`src/rtl/toy_phy_rf_wb_arbiter_if.sv`:
```
// Writeback bus bundle: requester handshake, regfile stall, regfile write ports and wakeup broadcast.
// master = requester/regfile side, slave = the arbiter.
interface toy_phy_rf_wb_arbiter_if #(
    parameter int N_REQ     = 4,
    parameter int N_WR      = 2,
    parameter int PREG_W    = 7,
    parameter int REG_WIDTH = 64
);
    logic [N_REQ-1:0]                req_vld;
    logic [N_REQ-1:0][PREG_W-1:0]    req_preg;
    logic [N_REQ-1:0][REG_WIDTH-1:0] req_data;
    logic [N_REQ-1:0]                req_rdy;
    logic                            rf_stall;
    logic [N_WR-1:0]                 wr_en;
    logic [N_WR-1:0][PREG_W-1:0]     wr_preg;
    logic [N_WR-1:0][REG_WIDTH-1:0]  wr_data;
    logic [N_WR-1:0]                 wk_vld;
    logic [N_WR-1:0][PREG_W-1:0]     wk_preg;

    modport master (
        output req_vld, req_preg, req_data, rf_stall,
        input  req_rdy, wr_en, wr_preg, wr_data, wk_vld, wk_preg
    );

    modport slave (
        input  req_vld, req_preg, req_data, rf_stall,
        output req_rdy, wr_en, wr_preg, wr_data, wk_vld, wk_preg
    );
endinterface

```
`src/rtl/toy_phy_rf_wb_arbiter.sv`:
```
// Round-robin writeback arbiter: up to N_WR requesters per cycle win a physical regfile write port,
// with same-cycle destination conflicts skipped and one registered cycle from grant to write/wakeup.
module toy_phy_rf_wb_arbiter #(
    parameter int N_REQ     = 4,
    parameter int N_WR      = 2,
    parameter int PREG_W    = 7,
    parameter int REG_WIDTH = 64,
    parameter int MODE      = 0
) (
    input  logic                          clk,
    input  logic                          rst,
    toy_phy_rf_wb_arbiter_if.slave        bus
);
    localparam int PTR_W = (N_REQ > 1) ? $clog2(N_REQ) : 1;

    logic [PTR_W-1:0]               rr_ptr_q, rr_ptr_d;
    logic [N_WR-1:0]                wr_en_q, wr_en_d;
    logic [N_WR-1:0][PREG_W-1:0]    wr_preg_q, wr_preg_d;
    logic [N_WR-1:0][REG_WIDTH-1:0] wr_data_q, wr_data_d;

    logic [N_REQ-1:0]               grant;
    logic [N_WR-1:0]                slot_vld;
    logic [N_WR-1:0][PREG_W-1:0]    slot_preg;
    logic [N_WR-1:0][REG_WIDTH-1:0] slot_data;
    logic [PTR_W-1:0]               idx;
    logic [PTR_W-1:0]               last_idx;
    logic                           conflict;
    int                             n_grant;

    // Scan from rr_ptr; the k-th winner in scan order fills write slot k.
    always_comb begin
        grant     = '0;
        slot_vld  = '0;
        slot_preg = '0;
        slot_data = '0;
        idx       = '0;
        last_idx  = '0;
        conflict  = 1'b0;
        n_grant   = 0;
        for (int i = 0; i < N_REQ; i++) begin
            idx      = PTR_W'((int'(rr_ptr_q) + i) % N_REQ);
            conflict = 1'b0;
            for (int k = 0; k < N_WR; k++) begin
                if (slot_vld[k] && (slot_preg[k] == bus.req_preg[idx])) begin
                    conflict = 1'b1;
                end
            end
            if (!rst && !bus.rf_stall && bus.req_vld[idx] && !conflict && (n_grant < N_WR)) begin
                grant[idx] = 1'b1;
                for (int k = 0; k < N_WR; k++) begin
                    if (k == n_grant) begin
                        slot_vld[k]  = 1'b1;
                        slot_preg[k] = bus.req_preg[idx];
                        slot_data[k] = bus.req_data[idx];
                    end
                end
                n_grant  = n_grant + 1;
                last_idx = idx;
            end
        end
    end

    // A grant to the INT zero register is accepted but never written; idle ports keep their last value.
    always_comb begin
        rr_ptr_d  = rr_ptr_q;
        wr_en_d   = '0;
        wr_preg_d = wr_preg_q;
        wr_data_d = wr_data_q;
        if (n_grant != 0) begin
            rr_ptr_d = (last_idx == PTR_W'(N_REQ - 1)) ? '0 : last_idx + 1'b1;
        end
        for (int k = 0; k < N_WR; k++) begin
            wr_en_d[k] = slot_vld[k] && !((MODE == 0) && (slot_preg[k] == '0));
            if (wr_en_d[k]) begin
                wr_preg_d[k] = slot_preg[k];
                wr_data_d[k] = slot_data[k];
            end
        end
    end

    always_ff @(posedge clk) begin
        if (rst) begin
            rr_ptr_q  <= '0;
            wr_en_q   <= '0;
            wr_preg_q <= '0;
            wr_data_q <= '0;
        end else begin
            rr_ptr_q  <= rr_ptr_d;
            wr_en_q   <= wr_en_d;
            wr_preg_q <= wr_preg_d;
            wr_data_q <= wr_data_d;
        end
    end

    // Masking with rst discards a write that was registered on the edge just before reset.
    assign bus.req_rdy = grant;
    assign bus.wr_en   = rst ? '0 : wr_en_q;
    assign bus.wr_preg = rst ? '0 : wr_preg_q;
    assign bus.wr_data = rst ? '0 : wr_data_q;
    assign bus.wk_vld  = rst ? '0 : wr_en_q;
    assign bus.wk_preg = rst ? '0 : wr_preg_q;
endmodule

```
`src/flat_wrapper.sv`:
```
// flat-port wrapper written by rule: the top's interface ports become plain ports
module toy_phy_rf_wb_arbiter_flat 
#(
    parameter int N_REQ     = 4,
    parameter int N_WR      = 2,
    parameter int PREG_W    = 7,
    parameter int REG_WIDTH = 64,
    parameter int MODE      = 0
)
  (clk, rst, bus_req_vld, bus_req_preg, bus_req_data, bus_rf_stall, bus_req_rdy, bus_wr_en, bus_wr_preg, bus_wr_data, bus_wk_vld, bus_wk_preg);
  toy_phy_rf_wb_arbiter_if #(.N_REQ(N_REQ), .N_WR(N_WR), .PREG_W(PREG_W), .REG_WIDTH(REG_WIDTH)) bus_i ();
  input  logic clk;
  input  logic rst;
  input wire logic [$bits(bus_i.req_vld)-1:0] bus_req_vld;
  input wire logic [$bits(bus_i.req_preg)-1:0] bus_req_preg;
  input wire logic [$bits(bus_i.req_data)-1:0] bus_req_data;
  input wire logic [$bits(bus_i.rf_stall)-1:0] bus_rf_stall;
  output wire logic [$bits(bus_i.req_rdy)-1:0] bus_req_rdy;
  output wire logic [$bits(bus_i.wr_en)-1:0] bus_wr_en;
  output wire logic [$bits(bus_i.wr_preg)-1:0] bus_wr_preg;
  output wire logic [$bits(bus_i.wr_data)-1:0] bus_wr_data;
  output wire logic [$bits(bus_i.wk_vld)-1:0] bus_wk_vld;
  output wire logic [$bits(bus_i.wk_preg)-1:0] bus_wk_preg;
  assign bus_i.req_vld = bus_req_vld;
  assign bus_i.req_preg = bus_req_preg;
  assign bus_i.req_data = bus_req_data;
  assign bus_i.rf_stall = bus_rf_stall;
  assign bus_req_rdy = bus_i.req_rdy;
  assign bus_wr_en = bus_i.wr_en;
  assign bus_wr_preg = bus_i.wr_preg;
  assign bus_wr_data = bus_i.wr_data;
  assign bus_wk_vld = bus_i.wk_vld;
  assign bus_wk_preg = bus_i.wk_preg;
  toy_phy_rf_wb_arbiter #(.N_REQ(N_REQ), .N_WR(N_WR), .PREG_W(PREG_W), .REG_WIDTH(REG_WIDTH), .MODE(MODE)) u_core (.clk(clk), .rst(rst), .bus(bus_i));
endmodule
```
`config.mk`:
```
export PLATFORM = asap7
export DESIGN_NAME = toy_phy_rf_wb_arbiter_flat
export DESIGN_NICKNAME = d
export VERILOG_FILES = /design/src/rtl/toy_phy_rf_wb_arbiter_if.sv /design/src/rtl/toy_phy_rf_wb_arbiter.sv /design/src/flat_wrapper.sv
export SDC_FILE = /design/constraint.sdc
export NUM_CORES = 1
export LEC_CHECK = 0
export ABC_CLOCK_PERIOD_IN_PS = 1050
export BUFFER_PORTS_ARGS = -buffer_cell BUFx2_ASAP7_75t_R
export CORE_MARGIN = 3
export CORE_UTILIZATION = 55
export CORNER = BC
export CTS_BUF_LIST = BUFx4_ASAP7_75t_R
export DETAILED_ROUTE_END_ITERATION = 8
export GPL_ROUTABILITY_DRIVEN = 0
export GPL_TIMING_DRIVEN = 0
export MAX_ROUTING_LAYER = M5
export PLACE_DENSITY_LB_ADDON = 0.08
export SLEW_MARGIN = 10
export SYNTH_ARGS = -nofsm -noshare
export SYNTH_HDL_FRONTEND = slang
export SYNTH_SLANG_ARGS = --single-unit
```
`constraint.sdc`:
```
# times in ps, capacitances in fF
create_clock -name clk -period 1050 [get_ports clk]
set_clock_uncertainty 15 [all_clocks]
set_input_delay 210 -clock clk [delete_from_list [all_inputs] [get_ports clk]]
set_output_delay 210 -clock clk [all_outputs]
set_load 10 [all_outputs]
```
After elaboration in Yosys (flattened, before gate mapping)
Cells that the tools add are included.

Output and inout port bits: 164. Register bits: 146. Input bits: 291. Logic and storage cells: 154.

Add/subtract/negate cells: 7. Bitwise operators: 3. Eq/ne operators: 9. $lt $le $gt $ge: 11. Reductions and logical operators: 35. Multiplexer cells: 83.

Operators by type and width (count): 64-bit 2-to-1 mux (11); 64-bit binary-select mux with 2-bit select (4); 128-bit 2-to-1 mux (4); 32-bit logical NOT (3); 32-bit 2-to-1 mux (3); 7-bit 2-to-1 mux (11); 32-bit by 2-bit adder with 32-bit output, second input constant (2); 2-bit by 32-bit == test with 1-bit output, first input constant (2); 32-bit by 3-bit < comparator with 1-bit output, second input constant (2); 7-bit binary-select mux with 2-bit select (4); 14-bit 2-to-1 mux (4); 7-bit == test (5); 32-bit nonzero test (1); 1-bit logical AND (22); 1-bit 2-to-1 mux (21); 2-bit 2-to-1 mux (9); 4-bit 2-to-1 mux (4); 7-bit logical NOT (2); 2-bit by 3-bit < comparator with 1-bit output, second input constant (4); 4-bit bitwise OR (3); 1-bit binary-select mux with 2-bit select (4); 1-bit demux with 2-bit select (4); 2-bit by 1-bit greater-or-equal comparator with 1-bit output, second input constant (4); 1-bit logical NOT (7); other kinds (6) (8).

Longest topological paths before layout
Gate-level depths: netlist of the first run.

Depth in word-level cells: 30. Gate-level depth with buffers: 19. Depth with buffers taken out: 12.

Worst setup path before layout of the first run
OpenSTA, ideal clock, no wires.

Kind: input to output. Start point: input rst. End point: output bus_req_rdy[1]. Data arrival time: 502.0 ps. Path slack: 323.0 ps. Required time: 825.0 ps. Stages: 15. Buffers on the path: 4. Cell sequence: BUFx3 NOR2x2 AND2x2 AOI22x1 BUFx3 BUFx3 OA211x2 AOI211x1 OA31x2 AO21x1 BUFx2 NOR2x1 OA211x2 AO21x1 OA21x2.

Longest elaborated chain between the ends: 27. Elaborated cells between the ends (all ways): 63. Those cells by class: add/sub (2); order compare (3); eq/ne (7); mux (26); bitwise (3); reduce/logical (22).

RTL lines: from (decl) (RTL line flat_wrapper.sv:13) `input logic rst;`; 1-bit logical NOT (*) (RTL line toy_phy_rf_wb_arbiter.sv:48) `if (!rst && !bus.rf_stall && bus.req_vld[idx] && !conflict && (n_grant < N_WR)) begin`; 1-bit logical AND (*) (RTL line toy_phy_rf_wb_arbiter.sv:48); branches (longest 24 deep; another with 32-bit by 3-bit < comparator with 1-bit output); 4-bit 2-to-1 mux (*) (RTL line toy_phy_rf_wb_arbiter.sv:48); to (decl) (RTL line flat_wrapper.sv:18) `output wire logic [$bits(bus_i.req_rdy)-1:0] bus_req_rdy;`.

Every way passes the cells marked *.

Final worst setup path of the first run
Ends and elaborated chain as after synthesis.

==> results of run 1 <==
## flip-flops by register name, indices dropped and copies added, names as in the netlist
name,flops
u_core.wr_data_q,128
u_core.wr_preg_q,14
u_core.rr_ptr_q,2
u_core.wr_en_q,2
## power breakdown
part	switching (W)	total, W	internal (W)
clock network	0.0000903	0.000136	0.0000457
registers	0.0000316	0.000406	0.000374
logic	0.00142	0.00265	0.00123
## Yosys cell counts, types with 2 or more instances
library cell and n:
AOI211x1 41, BUFx3 42, OR2x2 41, AO31x2 3, AO32x1 6, AND2x2 325
OR3x1 8, AO222x2 69, AND5x1 2, OA211x2 133, INVx1 185, DFFHQNx1 146
NOR2x1 153, OAI21x1 9, AOI21x1 74, AND2x4 2, AOI22x1 5, NAND2x1 222
NOR3x1 5, BUFx6f 5, OR4x1 13, AOI221x1 2, OA21x2 340, AND4x1 11
XOR2x2 5, AO21x1 288, NAND3x1 3, OR5x1 67, AO22x1 4, XNOR2x2 7
AO221x1 78, BUFx2 228, BUFx4f 3, AND3x1 14, AO211x2 3
## per-layer routing
metal | routed length, um | vias up
M1 | - | 10070
M2 | 3320 | 14490
M3 | 4828 | 2676
M4 | 1671 | 486
M5 | 876 | 0
M6 | 0 | 0
M7 | 0 | -
## worst max-delay path by stage
stage                     endpoint  startpoint  slack (ps)  cells after the start
floorplan           bus_req_rdy[1]         rst         323                     15
global placement    bus_req_rdy[2]         rst         288                     16
finish              bus_req_rdy[1]         rst         280                     16
detailed placement  bus_req_rdy[2]         rst         287                     16
CTS                 bus_req_rdy[2]         rst         286                     16
global route        bus_req_rdy[1]         rst         272                     16
## final cells by class
class | instances | share of cell area
multi-input combinational | 1941 | 0.6403
sequential | 146 | 0.1354
timing repair buffer | 453 | 0.1050
buffer | 280 | 0.06866
inverter | 186 | 0.02591
tap | 162 | 0.01502
clock buffer | 17 | 0.005517
clock inverter | 15 | 0.004265
## kinds of logic (layout without fill, tap and decap cells)
family,count (synthesis),after routing,synth area share
AOI/OAI and AO/OA,1060,1060,0.4393
and+or+nand+nor,868,868,0.2890
buffers and inverters,466,951,0.1087
DFF,146,146,0.1556
xor gates and xnor gates,12,12,0.007032
adders and majority gates,1,1,0.0004795
## through the flow
step	setup slack (ps)	std cells	util
after floorplan	323.0	2553	-
after global placement	288.4	3168	0.6401
after detailed placement	287.1	3168	0.6401
after CTS	286.4	3200	0.6464
after global routing	272.0	3200	0.6464
final	279.7	3200	0.6464
## worst max-delay path, delay by kind of cell
kind / cells / cell delay [ps]
compound gates: 8 / 164
simple gates: 3 / 53
buf+inv: 5 / 106
==> metrics.md, run 1 <==
| Metric | Value |
|---|---|
| Status | complete, no violations |
| Post-CTS Setup Inserts | 0 |
| Post-DP HPWL | 8.672 mm |
| Vias per inst | 8.663 |
| Critical path class | input pin to primary output |
| Leak | 214.7 nW |
| WHS Endpoint | u_core.wr_preg_q[13]$_SDFFE_PP0P_ |
| Port Buf Inserts | 453 |
| # nets final | 3,316 |
| Post-synth top area cell | DFFHQNx1 |
| Setup TNS | 0 ps |
| R2R Path End | u_core.wr_data_q[32]$_SDFFE_PP0P_ |
| Routed wire per std cell | 3.343 um |
| Clock Latency Late Sink | 65 ps |
| CP dominant cell by count | BUFx3 |
| Yosys top cell area share | 0.1556 |
| Peak supply drop | 3.350 mV |
| Final period utilization | 0.7336 |
| Worst path max stage delay | 33 ps |
| Worst relative slew slack | 0.7094 |
| Total of warnings raised by yosys | 1 |
| Flops & latches, synth | 146 |
| Top post-synthesis cells by area | DFFHQNx1 (16%), OA21x2 (13%), AND2x2 (10%) |
| Global Route Usage Sum | 0.1975 |
| Pwr per Cell Area | 10,160 nW/um2 |
| Sequential fraction of the synthesis area | 0.1556 |
| Max cap viols | 0 |
| Predominant post-synthesis flop cell | DFFHQNx1 |
| Register area | 42.57 um2 |
| M4 usage | 0.07293 |
| Flop2flop setup slack | 517 ps |
| Post-cts gate resize count | 0 |
| Fill cells | 2,893 |
| Area of the multi-input gates | 201.4 um2 |
| Global-route wire length before repair | 14.97 mm |
| Post-synth ARST share | 0 |
| Die Area | 801.2 um2 |
| Core Rows | 81 |
| Final hold vios | 0 |
| Unrepaired setup endpoints after global routing | false |
| Die width | 28.31 um |
| Post-synthesis instance total | 2,553 |
| GR Layer Usage M3 | 0.2994 |
| Layout cell share with drive strength beyond 1 | 0.5599 |
| GRT busiest layer | M3 |
| Core ar. | 486.6 um2 |
| H-tree depth | 4 |
| Area delta synth->final | 14.92% |
| Slowest cell on crit path | OA211x2 |
| Clk slew on worst S/H paths | 19 ps |
| # hold bufs at CTS | 0 |
| Post-synthesis cell area | 273.7 um2 |
| Die span in y | 28.31 um |
| Clk buf depth | 2 |
| Via Count | 27,720 |
| N_diodes | 0 |
| Worst r2r src | u_core.rr_ptr_q[1]$_SDFFE_PP0P_ |
| Post-route cell area | 314.5 um2 |
| Slew @ Worst Pin | 92.99 ps |
| Finish-stage setup viols | 0 |
| Vias in the first global route | 24,510 |
| R2R cell count | 16 |
| Commonest non-fill, non-tap cells in the layout | BUFx2 (681), OA21x2 (340), AND2x2 (325) |
| Worst hold slack | 32.18 ps |
| Total grt overflow | 0 |
| Crit path time final | 770.3 ps |
| Worst path cell trace | BUFx3, NOR2x2, AND2x2, AOI22x1, BUFx3, BUFx3, OA211x2, AOI211x1, OA31x2, AO21x1, BUFx2, NOR2x1, OA211x2, AO21x1, OA21x2, BUFx2 |
| Final WL | 10.70 mm |
| Iteration-0 DRC Markers | 805 |
| Crit Path Max Fanout | 10 |
| Detail Route Antenna Nets | 0 |
| CTS buffer count | 17 |
| M2 GRT Util | 0.2979 |
| Root buf cell | BUFx4 |
| Number of I/O pins | 455 |
| CTS tree | done |
| Worst EP arrival | 545 ps |
| Endpoint class of the critical path | primary output |
| DR pass1 iterations | 5 |
| Mean Syn Cell Area | 0.1072 um2 |
| Startpoint Class | input pin |
| Worst min-delay path class | flip-flop to flip-flop |
| Final Max Tran Viols | 0 |
| WP data required | 825 ps |
| Overall Power | 0.003195 W |
| DRC violations left | 0 |
| Placed instance area | 311.4 um2 |
| Initial Util | 0.5625 |
| Fmax | 1298 MHz |
| Hold Startpoint | u_core.wr_preg_q[13]$_SDFFE_PP0P_ |
| Sink Count | 146 |
| Pin count of the biggest net entering global routing | 17 |
| Most common cell after layout, fill and taps aside | BUFx2 |
| Synth cell types | 46 |
| Post-Syn Nets | 2,844 |
| Min-Delay Path Depth | 2 |
Note: power is estimated with default switching activity, not from simulation.
==> inputs of run 2 (changes only) <==
--- a/config.mk
+++ b/config.mk
@@ -5,10 +5,11 @@
 export SDC_FILE = /design/constraint.sdc
 export NUM_CORES = 1
 export LEC_CHECK = 0
-export ABC_CLOCK_PERIOD_IN_PS = 1050
+export ABC_AREA = 1
+export ABC_CLOCK_PERIOD_IN_PS = 670
 export BUFFER_PORTS_ARGS = -buffer_cell BUFx2_ASAP7_75t_R
 export CORE_MARGIN = 3
-export CORE_UTILIZATION = 55
+export CORE_UTILIZATION = 53
 export CORNER = BC
 export CTS_BUF_LIST = BUFx4_ASAP7_75t_R
 export DETAILED_ROUTE_END_ITERATION = 8
==> constraint.sdc (replaced) <==
# times in ps, capacitances in fF
create_clock -name clk -period 670 [get_ports clk]
set_clock_uncertainty 15 [all_clocks]
set_input_delay 134 -clock clk [delete_from_list [all_inputs] [get_ports clk]]
set_output_delay 134 -clock clk [all_outputs]
set_load 10 [all_outputs]
==> metrics.md, run 2 <==
| Metric | Value |
|---|---|
| Sequential fraction of the synthesis area | 0.1338 |
| Max cap viols | 0 |
| Pin count of the biggest net entering global routing | 17 |
| Final period utilization | 0.9861 |
| Sink Count | 146 |
| Post-route cell area | 360.7 um2 |
| Routed wire per std cell | 3.313 um |
| Core Rows | 89 |
| Total of warnings raised by yosys | 1 |
| Area delta synth->final | 13.36% |
| Unrepaired setup endpoints after global routing | true |
| Detail Route Antenna Nets | 0 |
| Crit path from | rst |
| Vias in the first global route | 25,940 |
| # nets final | 3,673 |
| N_diodes | 0 |
| Pwr per Cell Area | 18,370 nW/um2 |
| Top-count cell post-synth | AND2x2 |
| Finish-stage setup viols | 0 |
| Port Buf Inserts | 454 |
| Post-synth top area cell | DFFHQNx1 |
| Initial Util | 0.5413 |
| Startpoint Class | input pin |
| Synth cell types | 37 |
| Worst relative slew slack | 0.6571 |
| Yosys top cell area share | 0.1338 |
| Leak | 240.1 nW |
| Layout cell share with drive strength beyond 1 | 0.4454 |
| Crit Path Max Fanout | 10 |
| Commonest non-fill, non-tap cells in the layout | BUFx2 (659), AND2x2 (430), NOR2x1 (357) |
| Die span in y | 30.50 um |
| Number of flip-flops in the largest register | 128 |
| Peak supply drop | 5.995 mV |
| Final hold vios | 0 |
| Worst EP arrival | 512 ps |
| Top post-synthesis cells by area | DFFHQNx1 (13%), AND2x2 (12%), AOI21x1 (11%) |
| Final WL | 11.84 mm |
| CTS tree | done |
| Total grt overflow | 0 |
| CTS buffer count | 17 |
| Setup TNS | 0 ps |
| Worst r2r src | u_core.rr_ptr_q[0]$_SDFFE_PP0P_ |
| Crit path time final | 660.7 ps |
| Post-DP HPWL | 9.653 mm |
| Post-cts gate resize count | 0 |
| WP data required | 521 ps |
| Flop2flop setup slack | 118 ps |
| Iteration-0 DRC Markers | 450 |
| # hold bufs at CTS | 0 |
| Mean Syn Cell Area | 0.1095 um2 |
| Flops & latches, synth | 146 |
| Critical path class | input pin to primary output |
| PnR worst setup slack | 9.280 ps |
| Clk slew on worst S/H paths | 23 ps |
| DR pass1 iterations | 4 |
| Predominant post-synthesis flop cell | DFFHQNx1 |
| Fmax | 1514 MHz |
| Slew @ Worst Pin | 109.7 ps |
| DRC violations left | 0 |
| Synth cell count leaders | AND2x2 (430), NOR2x1 (357), AO21x1 (344) |
| Global Route Usage Sum | 0.1920 |
| Vias per inst | 8.023 |
| Clock Latency Late Sink | 65 ps |
| Die width | 30.50 um |
| DP Worst Slack | 19.90 ps |
| Number of I/O pins | 455 |
| Post-synth ARST share | 0 |
| Post-Syn Nets | 3,197 |
| Final Max Tran Viols | 0 |
| Endpoint class of the critical path | primary output |
| Clk buf depth | 2 |
| Via Count | 28,670 |
| H-tree depth | 4 |
| Worst min-delay path class | flip-flop to flip-flop |
| Post-synthesis instance total | 2,906 |
| Die Area | 930.4 um2 |
| Most common cell after layout, fill and taps aside | BUFx2 |
| Register with the most flip-flops | u_core.wr_data_q |
| Placed instance area | 356.5 um2 |
| Biggest regs | u_core.wr_data_q: 128 flops, u_core.wr_preg_q: 14 flops |
| Post-synthesis cell area | 318.2 um2 |
| Core ar. | 587.8 um2 |
| Global-route wire length before repair | 16.62 mm |
| Root buf cell | BUFx4 |
| Status | complete, no violations |
| Hold Startpoint | u_core.wr_preg_q[1]$_SDFFE_PP0P_ |
[run 2: per-layer routing]
| metal | wire [um] | vias up | GRT usage | part of all wire |
|---|---|---|---|---|
| M7 | 0 | - | - | 0 |
| M6 | 0 | 0 | - | 0 |
| M5 | 1244 | 0 | 0.09282 | 0.11 |
| M4 | 1710 | 522 | 0.07196 | 0.14 |
| M3 | 5049 | 2383 | 0.2680 | 0.43 |
| M2 | 3834 | 15170 | 0.2967 | 0.32 |
| M1 | - | 10590 | - | - |
[run 2: report_power, final]
part | internal (W) | total, W | switching [W]
Clock | 0.0000788 | 0.000239 | 0.000161
Sequential | 0.000682 | 0.000744 | 0.0000624
Combinational | 0.00218 | 0.00564 | 0.00347
Total | 0.00294 | 0.00663 | 0.00369
[run 2: logic make-up (layout without fill, tap and decap cells)]
kind of cell           Yosys count  after routing  share of synthesized area
XOR/XNOR                         9              9                   0.004582
AND/OR/NAND/NOR               1221           1221                     0.3922
flip-flops                     146            146                     0.1338
buffers and inverters          420            909                    0.09480
AO/OA/AOI/OAI                 1110           1110                     0.3746
[run 2: metrics by stage]
step	hold slack (ps)	total power, W	cells	utilization
floorplan	61.49	0.005609	2906	-
global placement	35.27	0.006296	3538	0.6064
detailed placement	35.71	0.006353	3538	0.6064
CTS	36.54	0.006590	3570	0.6131
global route	38.24	0.006824	3573	0.6136
finish	36.34	0.006628	3573	0.6136
[run 2: area by class of cell]
type	instances	area (um2)
multi-input cells	2340	245.5
well taps	178	5.190
plain buffers	271	23.55
fillers	3393	227.1
inverters	149	6.619
clock buffers	17	1.735
flip-flops and latches	146	42.57
repair buffers	457	33.42
clock inverters	15	2.172
[run 2: what timing repair did]
action | CTS | global route
endpoints found under the setup margin | 0 | 4
endpoints found under the hold margin | 0 | 0
setup buffers | 0 | 3
[run 2: path summary, 6_finish.rpt]
check	endpoint	cells past startpoint
max	bus_req_rdy[3]	17
min	u_core.wr_preg_q[1]$_SDFFE_PP0P_	3
max reg2reg	u_core.wr_data_q[28]$_SDFFE_PP0P_	22
min reg2reg	u_core.wr_preg_q[1]$_SDFFE_PP0P_	3
[run 2: worst max-delay path, stage by stage]
cell	delay (ps)
BUFx2	15
NOR2x1	13
INVx1	16
AOI21x1	25
BUFx2	36
NAND3x1	16
AOI22x1	16
NAND2x1	9
OAI21x1	30
NOR2x2	34
NOR2x1	21
INVx1	15
OAI21x1	18
AOI21x1	13
BUFx2	29
AO221x1	33
BUFx2	28
